$ cat src/rtl/fetch_unit.sv
// Instruction fetch stage: owns the PC, issues word reads to a synchronous
// instruction memory and buffers returned words with their PC in a 2-entry
// circular queue that is drained by decode through a valid/ready handshake.
module fetch_unit #(
   parameter int N = 8,
   parameter int W = 32
) (
   input  logic         clk,
   input  logic         rst,
   input  logic         start,
   input  logic         branch_taken,
   input  logic [N-1:0] branch_target,
   input  logic         instr_ready,
   output logic         imem_en,
   output logic [N-1:0] imem_addr,
   input  logic [W-1:0] imem_rdata,
   output logic         instr_valid,
   output logic [W-1:0] instr,
   output logic [N-1:0] instr_pc,
   output logic [N-1:0] instr_pc4,
   output logic         busy
);

   typedef enum logic {IDLE = 1'b0, RUN = 1'b1} state_t;

   state_t       state_q, state_d;
   logic [N-1:0] fetch_pc_q, fetch_pc_d;
   logic [N-1:0] addr_q, addr_d;        // last issued address, held while idle
   logic [N-1:0] req_pc_q, req_pc_d;    // PC of the request currently in flight
   logic         inflight_q, inflight_d;
   logic [1:0]   count_q, count_d;
   logic         head_q, head_d;

   // Queue storage; pc4 is stored rather than derived so it reads 0 after reset.
   logic [W-1:0] ent_instr_q [2];
   logic [W-1:0] ent_instr_d [2];
   logic [N-1:0] ent_pc_q    [2];
   logic [N-1:0] ent_pc_d    [2];
   logic [N-1:0] ent_pc4_q   [2];
   logic [N-1:0] ent_pc4_d   [2];

   logic       running;
   logic       redirect;
   logic       pop;
   logic       push;
   logic       issue;
   logic       tail;
   logic [2:0] occupancy;

   // Handshake and issue decisions for the current cycle.
   always_comb begin
      running   = (state_q == RUN);
      redirect  = running && branch_taken;
      pop       = (count_q != 2'd0) && instr_ready;
      push      = inflight_q && !branch_taken;
      occupancy = {1'b0, count_q} + {2'b00, inflight_q};
      // A slot is free now, or one is being freed by this cycle's pop.
      issue     = running && !branch_taken &&
                  ((occupancy < 3'd2) || ((occupancy == 3'd2) && pop));
      tail      = head_q ^ count_q[0];
   end

   // Next-state for the FSM, PC, request tracking and queue bookkeeping.
   always_comb begin
      state_d    = state_q;
      fetch_pc_d = fetch_pc_q;
      addr_d     = addr_q;
      req_pc_d   = req_pc_q;
      inflight_d = issue;
      count_d    = count_q;
      head_d     = head_q;

      if ((state_q == IDLE) && start) begin
         state_d = RUN;
      end

      if (redirect) begin
         fetch_pc_d = branch_target & ~N'(3);
      end else if (issue) begin
         fetch_pc_d = fetch_pc_q + N'(4);
      end

      if (issue) begin
         addr_d   = fetch_pc_q;
         req_pc_d = fetch_pc_q;
      end

      if (redirect) begin
         count_d = 2'd0;
      end else begin
         unique case ({push, pop})
            2'b10:   count_d = count_q + 2'd1;
            2'b01:   count_d = count_q - 2'd1;
            default: count_d = count_q;
         endcase
         // The head stays put when the queue drains, so the payload outputs
         // keep showing the last delivered entry and tail == head again.
         if (pop && !((count_q == 2'd1) && !push)) begin
            head_d = ~head_q;
         end
      end
   end

   // Queue entry writes: a returning response lands at the tail slot.
   always_comb begin
      for (int i = 0; i < 2; i++) begin
         ent_instr_d[i] = ent_instr_q[i];
         ent_pc_d[i]    = ent_pc_q[i];
         ent_pc4_d[i]   = ent_pc4_q[i];
         if (push && (tail == 1'(i))) begin
            ent_instr_d[i] = imem_rdata;
            ent_pc_d[i]    = req_pc_q;
            ent_pc4_d[i]   = req_pc_q + N'(4);
         end
      end
   end

   // State register with synchronous reset.
   always_ff @(posedge clk) begin
      if (rst) begin
         state_q    <= IDLE;
         fetch_pc_q <= '0;
         addr_q     <= '0;
         req_pc_q   <= '0;
         inflight_q <= 1'b0;
         count_q    <= 2'd0;
         head_q     <= 1'b0;
         for (int i = 0; i < 2; i++) begin
            ent_instr_q[i] <= '0;
            ent_pc_q[i]    <= '0;
            ent_pc4_q[i]   <= '0;
         end
      end else begin
         state_q    <= state_d;
         fetch_pc_q <= fetch_pc_d;
         addr_q     <= addr_d;
         req_pc_q   <= req_pc_d;
         inflight_q <= inflight_d;
         count_q    <= count_d;
         head_q     <= head_d;
         for (int i = 0; i < 2; i++) begin
            ent_instr_q[i] <= ent_instr_d[i];
            ent_pc_q[i]    <= ent_pc_d[i];
            ent_pc4_q[i]   <= ent_pc4_d[i];
         end
      end
   end

   // Outputs: memory request and queue head.
   always_comb begin
      imem_en     = issue;
      imem_addr   = issue ? fetch_pc_q : addr_q;
      instr_valid = (count_q != 2'd0);
      instr       = ent_instr_q[head_q];
      instr_pc    = ent_pc_q[head_q];
      instr_pc4   = ent_pc4_q[head_q];
      busy        = running;
   end

   // Issue throttling must keep queued plus outstanding work within capacity.
   a_no_overflow: assert property (@(posedge clk) disable iff (rst) occupancy <= 3'd2);

endmodule

$ cat config.mk
export PLATFORM = ihp-sg13g2
export DESIGN_NAME = fetch_unit
export DESIGN_NICKNAME = d
export VERILOG_FILES = /design/src/rtl/fetch_unit.sv
export SDC_FILE = /design/constraint.sdc
export NUM_CORES = 1
export LEC_CHECK = 0
export ABC_AREA = 1
export BUFFER_PORTS_ARGS = -buffer_cell sg13g2_buf_2
export CAP_MARGIN = 25
export CORE_MARGIN = 20
export CORE_UTILIZATION = 50
export DETAILED_ROUTE_END_ITERATION = 8
export GPL_TIMING_DRIVEN = 0
export PLACE_DENSITY = 0.82
export SLEW_MARGIN = 20
export SYNTH_ARGS = -nofsm -noshare
export SYNTH_HDL_FRONTEND = slang
export SYNTH_SLANG_ARGS = --single-unit
$ cat constraint.sdc
create_clock -name clk -period 2.2 [get_ports clk]
set_input_delay 0.22 -clock clk [delete_from_list [all_inputs] [get_ports clk]]
set_output_delay 0.22 -clock clk [all_outputs]
set_load 0.02 [all_outputs]
==> metrics.csv, run 1 <==
metric,value,unit
status,"finished, violations left",
violated checks,fanout limit,
RSZ-0062 raised after global routing,false,
Max Cap Violations,0,
max incr delay on CP,0.21,ns
Register Area,5585,sq um
Max Clk Rate,552.2,MHz
Crit Reg-Reg Endpoint,ent_instr_q[1][21],
Pre-antenna DRT Iters,4,
initial antenna violation count,0,
ratio of cells with drive above 1 in the final layout,20.29,%
Synth top area share,54.34,%
FF-to-FF Start,count_q[0],
P_sw,1.155,mW
quantity of hold-fixing buffers added after cts,0,
clock latency on the worst-skew pair,0.36,ns
TritonCTS Buffers,49,
actual slew at the worst max-slew pin,0.3238,ns
filler cell count,940,
CTS max path bufs,3,
Nets,999,
Int Power,5.190,mW
pin count of the biggest net entering global routing,17,
R2R setup slack,0.52,ns
P&R area growth vs syn,35.03,%
Clk pwr share,47.5,%
post-CTS sizing,0,
WP depth,8,
Worst Skew,0.005439,ns
"Req. time, crit path",1.98,ns
Setup TNS,0,ns
Starting Density,51.37,%
total number of vias,5150,
Syn Inst Count,649,
worst path cell trace,buf_1 > buf_2 > buf_1 > buf_1 > buf_1 > nand2_1 > o21ai_1 > buf_2,
sequential fraction of the synthesis area,54.34,%
worst vdd ir,13.95,mV
area of the multi-input gates,3514,sq um
crit path capture type,primary output,
DRT antenna net count,0,
core area,20010,sq um
Root Driver,buf_8,
Crit path max-delay family,buffers and inverters,
Sw Ratio,18.20,%
1st-iter DRT viols,299,
pre-CTS setup slack,0.4499,ns
P_leak,485.6,nW
Port Buffers,97,
cell area after synthesis,10280,sq um
Tap Count,0,
crit path to,instr[23],
Critical Path AT,1.59,ns
gpl congestion,0.5099,
Final Hold Vio Count,0,
CTS H-tree depth,5,
die height,183.4,um
pwr dens,457.3,nW/um^2
first-pass GRT wire length,37.05,mm
WL/cell,24.41,um
Startpoint Class,register,
placed wire-length estimate,17.74,mm
Post-Route WL,23.58,mm
Area contributors post-synth,"dfrbpq_1 (54%), o21ai_1 (11%), nand3_1 (7.0%)",
Tcrit/Tclk final,82.32,%
Tmin final,1.811,ns
Rel. slew slack,87.09,%
Most common cell on crit path,buf_1,
Yosys reg bits,114,
Setup WS post-layout,0.3889,ns
Syn Area/Cell,15.83,sq um
Crit Path Category,register to primary output,
Logic pwr share,6.8,%
pins over their fanout limit,1,
Die X,183.4,um
"Setup violations, final",0,
R2R cell count,10,
Total GRT Usage,9.646,%
gr ovfl total,0,
Die ar.,33620,sq um
synth warn,1,
Critical path buffers and inverters,6,
CTS tree,built,
Top Ports,104,
final count of pins violating max slew,0,
ant diodes,0,
"Slowest-stage cell, CP",buf_1,
Yosys cell types,31,
Core Rows,37,
Yosys top cell by area,dfrbpq_1,
Worst-path clk slew,0.02,ns
via density per instance,5.331,
CTS Sinks,114,
HP Class,input port to register,
CP Max Fanout,8,
Sequential Power Share,45.6,%
vias in the first global route,5374,
"Setup Fix Bufs, Post-CTS",0,
drt drc,0,
[state kept, by name (all words and copies together) (netlist names), named ones only]
name and count:
fetch_pc_q 6, ent_instr_q 64, ent_pc4_q 12, addr_q 8
ent_pc_q 12, count_q 2, busy 1, head_q 1
req_pc_q 6, inflight_q 1
[power by group through the flow]
stage	Combinational, mW	Clock, mW	Sequential [mW]
after floorplan	0.259	0	2.91
after global placement	0.382	0	2.92
after detailed placement	0.424	0	2.92
after CTS	0.428	3.03	2.90
after global routing	0.476	3.15	2.90
final	0.433	3.02	2.90
[routing by layer]
metal / vias up / global-route usage [%] / routed length [um]
Metal1: 2707 / - / -
Metal5: - / 0 / 0
Metal3: 157 / 14.45 / 9829
Metal2: 2286 / 24.86 / 12660
Metal4: 0 / 0.5782 / 1093
[through the flow]
step | util [%] | cells | instance area, sq um | total power, mW | hold WS [ns]
2_1_floorplan | - | 765 | 11120 | 3.170 | 0.2579
5_1_grt | 69.36 | 966 | 13880 | 6.524 | 0.01558
3_5_place_dp | 61.46 | 903 | 12300 | 3.342 | 0.2771
4_1_cts | 69.36 | 966 | 13880 | 6.353 | 0.01218
6_report | 69.36 | 966 | 13880 | 6.345 | 0.03607
3_3_place_gp | 59.98 | 862 | 12000 | 3.298 | 0.2676
[layout by cell type, fill, tap and decap left out, types with 6 or more instances in the layout]
cell type  instances
buf_1             60
buf_2            104
tiehi            114
a21oi_1           22
buf_8             46
o21ai_1          123
nand3_1           79
nor2_1            19
nor3_1            14
inv_1            104
nand2_1           93
buf_4              6
dfrbpq_1         114
buf_16            17
nand2_2           11
[cells by family (layout without fill, tap and decap cells)]
group	after synthesis	in the layout	synth area share, %
AND/OR/NAND/NOR	230	230	18.68
multiplexers	7	7	1.271
flip-flops	114	114	54.34
other	2	118	0.1412
buffers and inverters	140	341	11.32
AO/OA/AOI/OAI	152	152	13.68
XOR/XNOR	4	4	0.5650
[worst min-delay path by stage]
stage,startpoint,endpoint,cells past startpoint
final,imem_rdata[23],ent_instr_q[1][23],3
after global routing,imem_rdata[19],ent_instr_q[1][19],3
after CTS,imem_rdata[23],ent_instr_q[1][23],3
after detailed placement,addr_q[1],addr_q[1],2
after global placement,addr_q[1],addr_q[1],2
after floorplan,addr_q[0],addr_q[0],2
[synthesized netlist by cell type]
cell      number
nand2_1       93
nor3_1        14
xnor2_1        4
mux2_1         5
a21oi_1       22
nor2b_1        4
and3_1         1
buf_16         1
a21o_1         4
and2_1         1
a22oi_1        1
buf_8         13
buf_1         19
nor2b_2        1
nand3_1       79
nand2_2       11
tielo          1
buf_4          6
inv_1         90
nor2_1        19
nor2_2         3
nand2b_1       3
inv_2          3
mux2_2         2
inv_4          1
nand3b_1       1
tiehi          1
buf_2          7
dfrbpq_1     114
a21oi_2        2
o21ai_1      123
[area by class of cell]
class	count	area share [%]
Tie cell	118	6.172
Multi-Input combinational cell	393	25.33
Clock buffer	49	10.84
Buffer	46	4.616
Sequential cell	114	40.25
Clock inverter	14	0.5492
Timing Repair Buffer	138	8.486
Inverter	94	3.766
[worst reg2reg max path: stages (launching register included)]
cell and delay, ns:
dfrbpq_1 0.23, xnor2_1 0.12, buf_4 0.10, nand2b_1 0.10, nand2_2 0.04, buf_8 0.09, buf_1 0.28, buf_4 0.20
buf_1 0.19, nand3_1 0.13, o21ai_1 0.07
No activity file was read; power rests on OpenSTA's default activity.
==> inputs of run 2 (changes only) <==
Settings changed: PLACE_DENSITY 0.82 to 0.85.
Clock period 2.2 ns to 1.5 ns, I/O delays scaled along.
==> metrics.csv, run 2 (synthesis results as in run 1) <==
metric,value,unit,change
Sw Ratio,18.55,%,was 18.20%
CTS tree,built,,unchanged
WL/cell,25.17,um,was 24.41 um
vias in the first global route,5569,,was 5374
Metal2 wire length,13.75,mm,was 12.66 mm
Critical Path AT,1.32,ns,was 1.59 ns
Clk pwr share,46.9,%,was 47.5%
"commonest non-fill, non-tap cell in the layout",o21ai_1,,unchanged
final count of pins violating max slew,0,,unchanged
gr ovfl total,0,,unchanged
Setup WS post-layout,0.02972,ns,was 0.3889 ns
CP Max Fanout,8,,unchanged
Final Hold Vio Count,0,,unchanged
pins over their fanout limit,1,,unchanged
worst path cell trace,nand2_2 > nand2_2 > nor2b_2 > nand2_2 > nor2_2 > inv_4 > buf_8 > buf_8 > nand2_2 > nand2_2 > buf_8,,was buf_1 > buf_2 > buf_1 > buf_1 > buf_1 > nand2_1 > o21ai_1 > buf_2
"Req. time, crit path",1.35,ns,was 1.98 ns
Worst-path clk slew,0.02,ns,about the same
DRT antenna net count,0,,unchanged
core area,20010,sq um,unchanged
Non-Filler Instances,1023,,was 966
Port Buffers,97,,unchanged
clock latency on the worst-skew pair,0.36,ns,about the same
"Slowest-stage cell, CP",dfrbpq_2,,was buf_1
Starting Density,51.37,%,unchanged
filler cell count,813,,was 940
max reg flops,64,,unchanged
initial antenna violation count,0,,unchanged
Core Rows,37,,unchanged
gpl congestion,0.5119,,was 0.5099
Tap Count,0,,unchanged
Die ar.,33620,sq um,unchanged
largest register by flop count,ent_instr_q,,unchanged
via density per instance,5.510,,was 5.331
drt drc,0,,unchanged
Max Clk Rate,680.1,MHz,
pin count of the biggest net entering global routing,17,,unchanged
Tmin final,1.470,ns,
pre-CTS setup slack,-0.1436,ns,was 0.4499 ns
worst setup path startpoint,count_q[0],,
Top Ports,104,,unchanged
Hold Path Origin,rst,,was imem_rdata[23]
Most common cell on crit path,nand2_2,,was buf_1
placed wire-length estimate,17.53,mm,was 17.74 mm
"commonest non-fill, non-tap cells in the layout","o21ai_1 (123), tiehi (114), buf_2 (111), dfrbpq_1 (111), inv_1 (104)",,"was o21ai_1 (123), dfrbpq_1 (114), tiehi (114)"
violated checks,fanout limit,,unchanged
HP Class,input port to register,,unchanged
Int Power,7.724,mW,was 5.190 mW
biggest regs,"ent_instr_q (64), ent_pc4_q (12), ent_pc_q (12)",,unchanged
Max Cap Violations,0,,unchanged
Sequential Power Share,44.8,%,was 45.6%
ratio of cells with drive above 1 in the final layout,22.48,%,was 20.29%
Post-Route WL,25.74,mm,was 23.58 mm
Tcrit/Tclk final,98.02,%,
die height,183.4,um,unchanged
CTS H-tree depth,5,,unchanged
Metal3 wire len,10.25,mm,was 9.829 mm
worst vdd ir,9.537,mV,was 13.95 mV
Rel. slew slack,91.20,%,was 87.09%
pwr dens,638.6,nW/um^2,was 457.3 nW/um^2
Crit Path Category,register to primary output,,unchanged
Worst Skew,0.007863,ns,was 0.005439 ns
status,"finished, violations left",,unchanged
P_sw,1.760,mW,was 1.155 mW
total number of vias,5637,,was 5150
first-pass GRT wire length,38.76,mm,was 37.05 mm
Root Driver,buf_8,,unchanged
Die X,183.4,um,unchanged
Startpoint Class,register,,unchanged
TritonCTS Buffers,49,,unchanged
Nets,1056,,was 999
crit path capture type,primary output,,unchanged
Total GRT Usage,10.19,%,was 9.646%
CTS max path bufs,3,,unchanged
1st-iter DRT viols,401,,was 299
P_leak,459.5,nW,was 485.6 nW
ant diodes,0,,unchanged
actual slew at the worst max-slew pin,0.2208,ns,was 0.3238 ns
max incr delay on CP,0.20,ns,was 0.21 ns
Logic pwr share,8.3,%,was 6.8%
FF-to-FF Start,inflight_q,,was count_q[0]
"Setup violations, final",0,,unchanged
CTS Sinks,114,,unchanged
placed cell count,903,,unchanged
Metal4 WL,1.715,mm,was 1.093 mm
RSZ-0062 raised after global routing,true,,was false
R2R setup slack,0.10,ns,was 0.52 ns
Pre-antenna DRT Iters,5,,was 4
P&R area growth vs syn,44.51,%,was 35.03%
[run 2: cell count changes in the layout (fill, tap and decap cells not counted), moves of 3 or more]
cell and change:
nand2_1 -10, buf_2 +7, buf_4 +4, dfrbpq_1 -3, dlygate4sd3_1 +36, nand2_2 +10
dfrbpq_2 +3, buf_8 +9
[run 2: power by group through the flow]
stage	combinational, mW	clock (mW)	sequential (mW)
after floorplan	0.380	0	4.27
after global placement	0.555	0	4.28
after detailed placement	0.618	0	4.28
after CTS	0.721	4.46	4.25
after global routing	0.848	4.65	4.25
final	0.784	4.45	4.25
[run 2: timing repair]
action	CTS	global route
gates resized for setup	25	27
pin swaps	2	7
cloned	0	0
setup buffers	18	7
hold buffers	36	0
setup endpoints to repair	81	71
hold endpoints to repair	67	0
[run 2: worst max-delay path, delay by kind of cell, from the launching register on]
kind                   cells  cell delay [ns]
flip-flops                 1             0.20
AND/OR/NAND/NOR            7             0.45
buffers and inverters      4             0.30
[run 2: path summary, 6_finish.rpt]
| kind | to | cells after the start |
|---|---|---|
| setup reg to reg | ent_instr_q[0][5] | 8 |
| hold reg to reg | addr_q[0] | 2 |
| setup / recovery | imem_addr[4] | 11 |
| hold / removal | head_q | 3 |
[run 2: metal layers]
metal / track usage [%] / part of all wire [%]
Metal5: 0 / 0.12
Metal4: 0.4572 / 6.7
Metal3: 14.38 / 40
Metal2: 27.56 / 53
[run 2: layout make-up]
type,count,area (sq um),area share [%]
Clock buffer,49,1504,10.13
Buffer,46,660.4,4.447
Multi-Input combinational cell,393,3554,23.93
Inverter,94,522.5,3.519
Sequential cell,114,5590,37.64
Clock inverter,14,76.20,0.5131
Timing Repair Buffer,195,2087,14.05
Tie cell,118,856.4,5.767
[run 2: stage by stage]
stage	total power, mW	utilization (%)	instance area, sq um	hold WS (ns)	TNS (ns)
floorplan	4.649	-	11120	0.2530	0
global placement	4.832	59.98	12000	0.2686	0
detailed placement	4.897	61.46	12300	0.2736	-5.320
CTS	9.430	73.36	14680	0.0004708	0
global route	9.756	74.23	14850	0.01824	-0.2415
finish	9.484	74.23	14850	0.02442	0
==> inputs of run 3 (changes only) <==
Settings changed: PLACE_DENSITY 0.85 to 0.82.
Clock period 1.5 ns to 1.8 ns, I/O delays scaled along.
==> metrics.csv, run 3 (synthesis results as in run 1) <==
metric,value,unit,change
Rel. slew slack,86.85,%,was 91.20%
CTS Sinks,114,,unchanged
WL/cell,24.81,um,was 25.17 um
pin count of the biggest net entering global routing,17,,unchanged
"commonest non-fill, non-tap cells in the layout","o21ai_1 (123), tiehi (114), dfrbpq_1 (112)",,"was o21ai_1 (123), tiehi (114), buf_2 (111), dfrbpq_1 (111), inv_1 (104)"
Setup WS post-layout,0.1095,ns,was 0.02972 ns
Critical Path AT,1.51,ns,was 1.32 ns
placed wire-length estimate,17.74,mm,was 17.53 mm
Total GRT Usage,10.10,%,was 10.19%
final count of pins violating max slew,0,,unchanged
Nets,1027,,was 1056
via density per instance,5.369,,was 5.510
P_sw,1.435,mW,was 1.760 mW
initial antenna violation count,0,,unchanged
status,"finished, violations left",,unchanged
ratio of cells with drive above 1 in the final layout,20.22,%,was 22.48%
"commonest non-fill, non-tap cell in the layout",o21ai_1,,unchanged
pre-CTS setup slack,0.08994,ns,was -0.1436 ns
TritonCTS Buffers,49,,unchanged
Root Driver,buf_8,,unchanged
Sw Ratio,18.36,%,was 18.55%
CTS tree,built,,unchanged
Top Ports,104,,unchanged
Starting Density,51.37,%,unchanged
placed cell area,12300,sq um,unchanged
Worst-path clk slew,0.02,ns,about the same
worst path cell trace,buf_1 > buf_2 > buf_2 > buf_1 > buf_1 > nand2_1 > o21ai_1 > buf_2,,was nand2_2 > nand2_2 > nor2b_2 > nand2_2 > nor2_2 > inv_4 > buf_8 > buf_8 > nand2_2 > nand2_2 > buf_8
actual slew at the worst max-slew pin,0.3298,ns,was 0.2208 ns
core area,20010,sq um,unchanged
Post-Route WL,24.66,mm,was 25.74 mm
Final Hold Vio Count,0,,unchanged
Tmin final,1.690,ns,
"Setup violations, final",0,,unchanged
Critical path buffers and inverters,6,,was 4
Logic pwr share,7.3,%,was 8.3%
CP Max Fanout,8,,unchanged
ant diodes,0,,unchanged
biggest regs,"ent_instr_q (64), ent_pc4_q (12), ent_pc_q (12)",,unchanged
pins over their fanout limit,1,,unchanged
worst vdd ir,21.64,mV,was 9.537 mV
placed cell count,903,,unchanged
Die ar.,33620,sq um,unchanged
clock latency on the worst-skew pair,0.36,ns,about the same
overall power,7.814,mW,was 9.484 mW
final core occ,71.69,%,was 74.23%
P&R area growth vs syn,39.57,%,was 44.51%
post-route design area,14340,sq um,was 14850 sq um
Worst Skew,0.005202,ns,was 0.007863 ns
Pre-antenna DRT Iters,4,,was 5
"Req. time, crit path",1.62,ns,was 1.35 ns
max incr delay on CP,0.20,ns,about the same
CTS H-tree depth,5,,unchanged
Setup TNS,0,ns,unchanged
total number of vias,5337,,was 5637
1st-iter DRT viols,312,,was 401
RSZ-0062 raised after global routing,false,,was true
"Slowest-stage cell, CP",buf_1,,was dfrbpq_2
gpl congestion,0.5099,,was 0.5119
violated checks,fanout limit,,unchanged
largest register by flop count,ent_instr_q,,unchanged
Max Clk Rate,591.6,MHz,
gr ovfl total,0,,unchanged
Sequential Power Share,45.3,%,was 44.8%
DRT antenna net count,0,,unchanged
Die X,183.4,um,unchanged
Startpoint Class,register,,unchanged
Core Rows,37,,unchanged
filler cell count,890,,was 813
P_leak,471.0,nW,was 459.5 nW
Max Cap Violations,0,,unchanged
area of the multi-input gates,3514,sq um,was 3554 sq um
vias in the first global route,5530,,was 5569
first-pass GRT wire length,38.56,mm,was 38.76 mm
drt drc,0,,unchanged
CTS max path bufs,3,,unchanged
max reg flops,64,,unchanged
crit path capture type,primary output,,unchanged
Crit Path Category,register to primary output,,unchanged
Non-Filler Instances,994,,was 1023
pwr dens,544.8,nW/um^2,was 638.6 nW/um^2
Tcrit/Tclk final,93.91,%,
Register Area,5588,sq um,was 5590 sq um
Int Power,6.379,mW,was 7.724 mW
Clk pwr share,47.4,%,was 46.9%
HP Class,input port to register,,unchanged
Crit path max-delay family,buffers and inverters,,was simple AND/OR/NAND/NOR gates
die height,183.4,um,unchanged
worst hold slack,0.008561,ns,was 0.02442 ns
Tap Count,0,,unchanged
Port Buffers,97,,unchanged
run 3: changes by cell type in the layout (fill, tap and decap cells not counted), moves of 8 or more:
cell | before | now
nand2_1 | 83 | 93
nand2_2 | 21 | 11
buf_8 | 55 | 46
dlygate4sd3_1 | 36 | 28
run 3: tightest hold or removal path: cells and delay by family:
kind | cells | cell delay [ns]
compound gates | 1 | 0.05
simple gates | 1 | 0.04
buf+inv | 1 | 0.06
run 3: layer usage:
layer | track usage [%] | wire [um] | vias up
Metal4 | 0.7799 | 1191 | 2
Metal1 | - | - | 2763
Metal3 | 14.72 | 10080 | 172
Metal2 | 26.38 | 13380 | 2400
Metal5 | 0 | 16 | -
run 3: power groups by stage:
| stage | Clock [mW] | Combinational (mW) | Sequential, mW |
|---|---|---|---|
| after detailed placement | 0 | 0.519 | 3.57 |
| after CTS | 3.70 | 0.560 | 3.54 |
| final | 3.70 | 0.571 | 3.54 |
| after global routing | 3.86 | 0.627 | 3.55 |
| after floorplan | 0 | 0.316 | 3.56 |
| after global placement | 0 | 0.467 | 3.56 |
run 3: path summary, 6_finish.rpt:
check,endpoint,start,slack [ns],cells after the start
hold / removal,ent_instr_q[0][3],imem_rdata[3],0.009,3
setup reg to reg,ent_instr_q[1][28],count_q[0],0.15,9
hold reg to reg,addr_q[1],addr_q[1],0.29,2
setup / recovery,instr[23],register,0.11,8
run 3: repair_timing:
action / 4_1_cts / 5_1_grt
gates resized for setup: 0 / 5
hold buffers: 27 / 1
endpoints found under the hold margin: 43 / 1
setup endpoints to repair: 0 / 24
setup buffers: 0 / 0
run 3: final cells by class:
class | count | area share (%)
Clock inverter | 14 | 0.5313
Clock buffer | 49 | 10.49
Buffer | 46 | 4.466
Sequential cell | 114 | 38.96
Tie cell | 118 | 5.971
Inverter | 94 | 3.643
Multi-Input combinational cell | 393 | 24.50
Timing Repair Buffer | 166 | 11.44
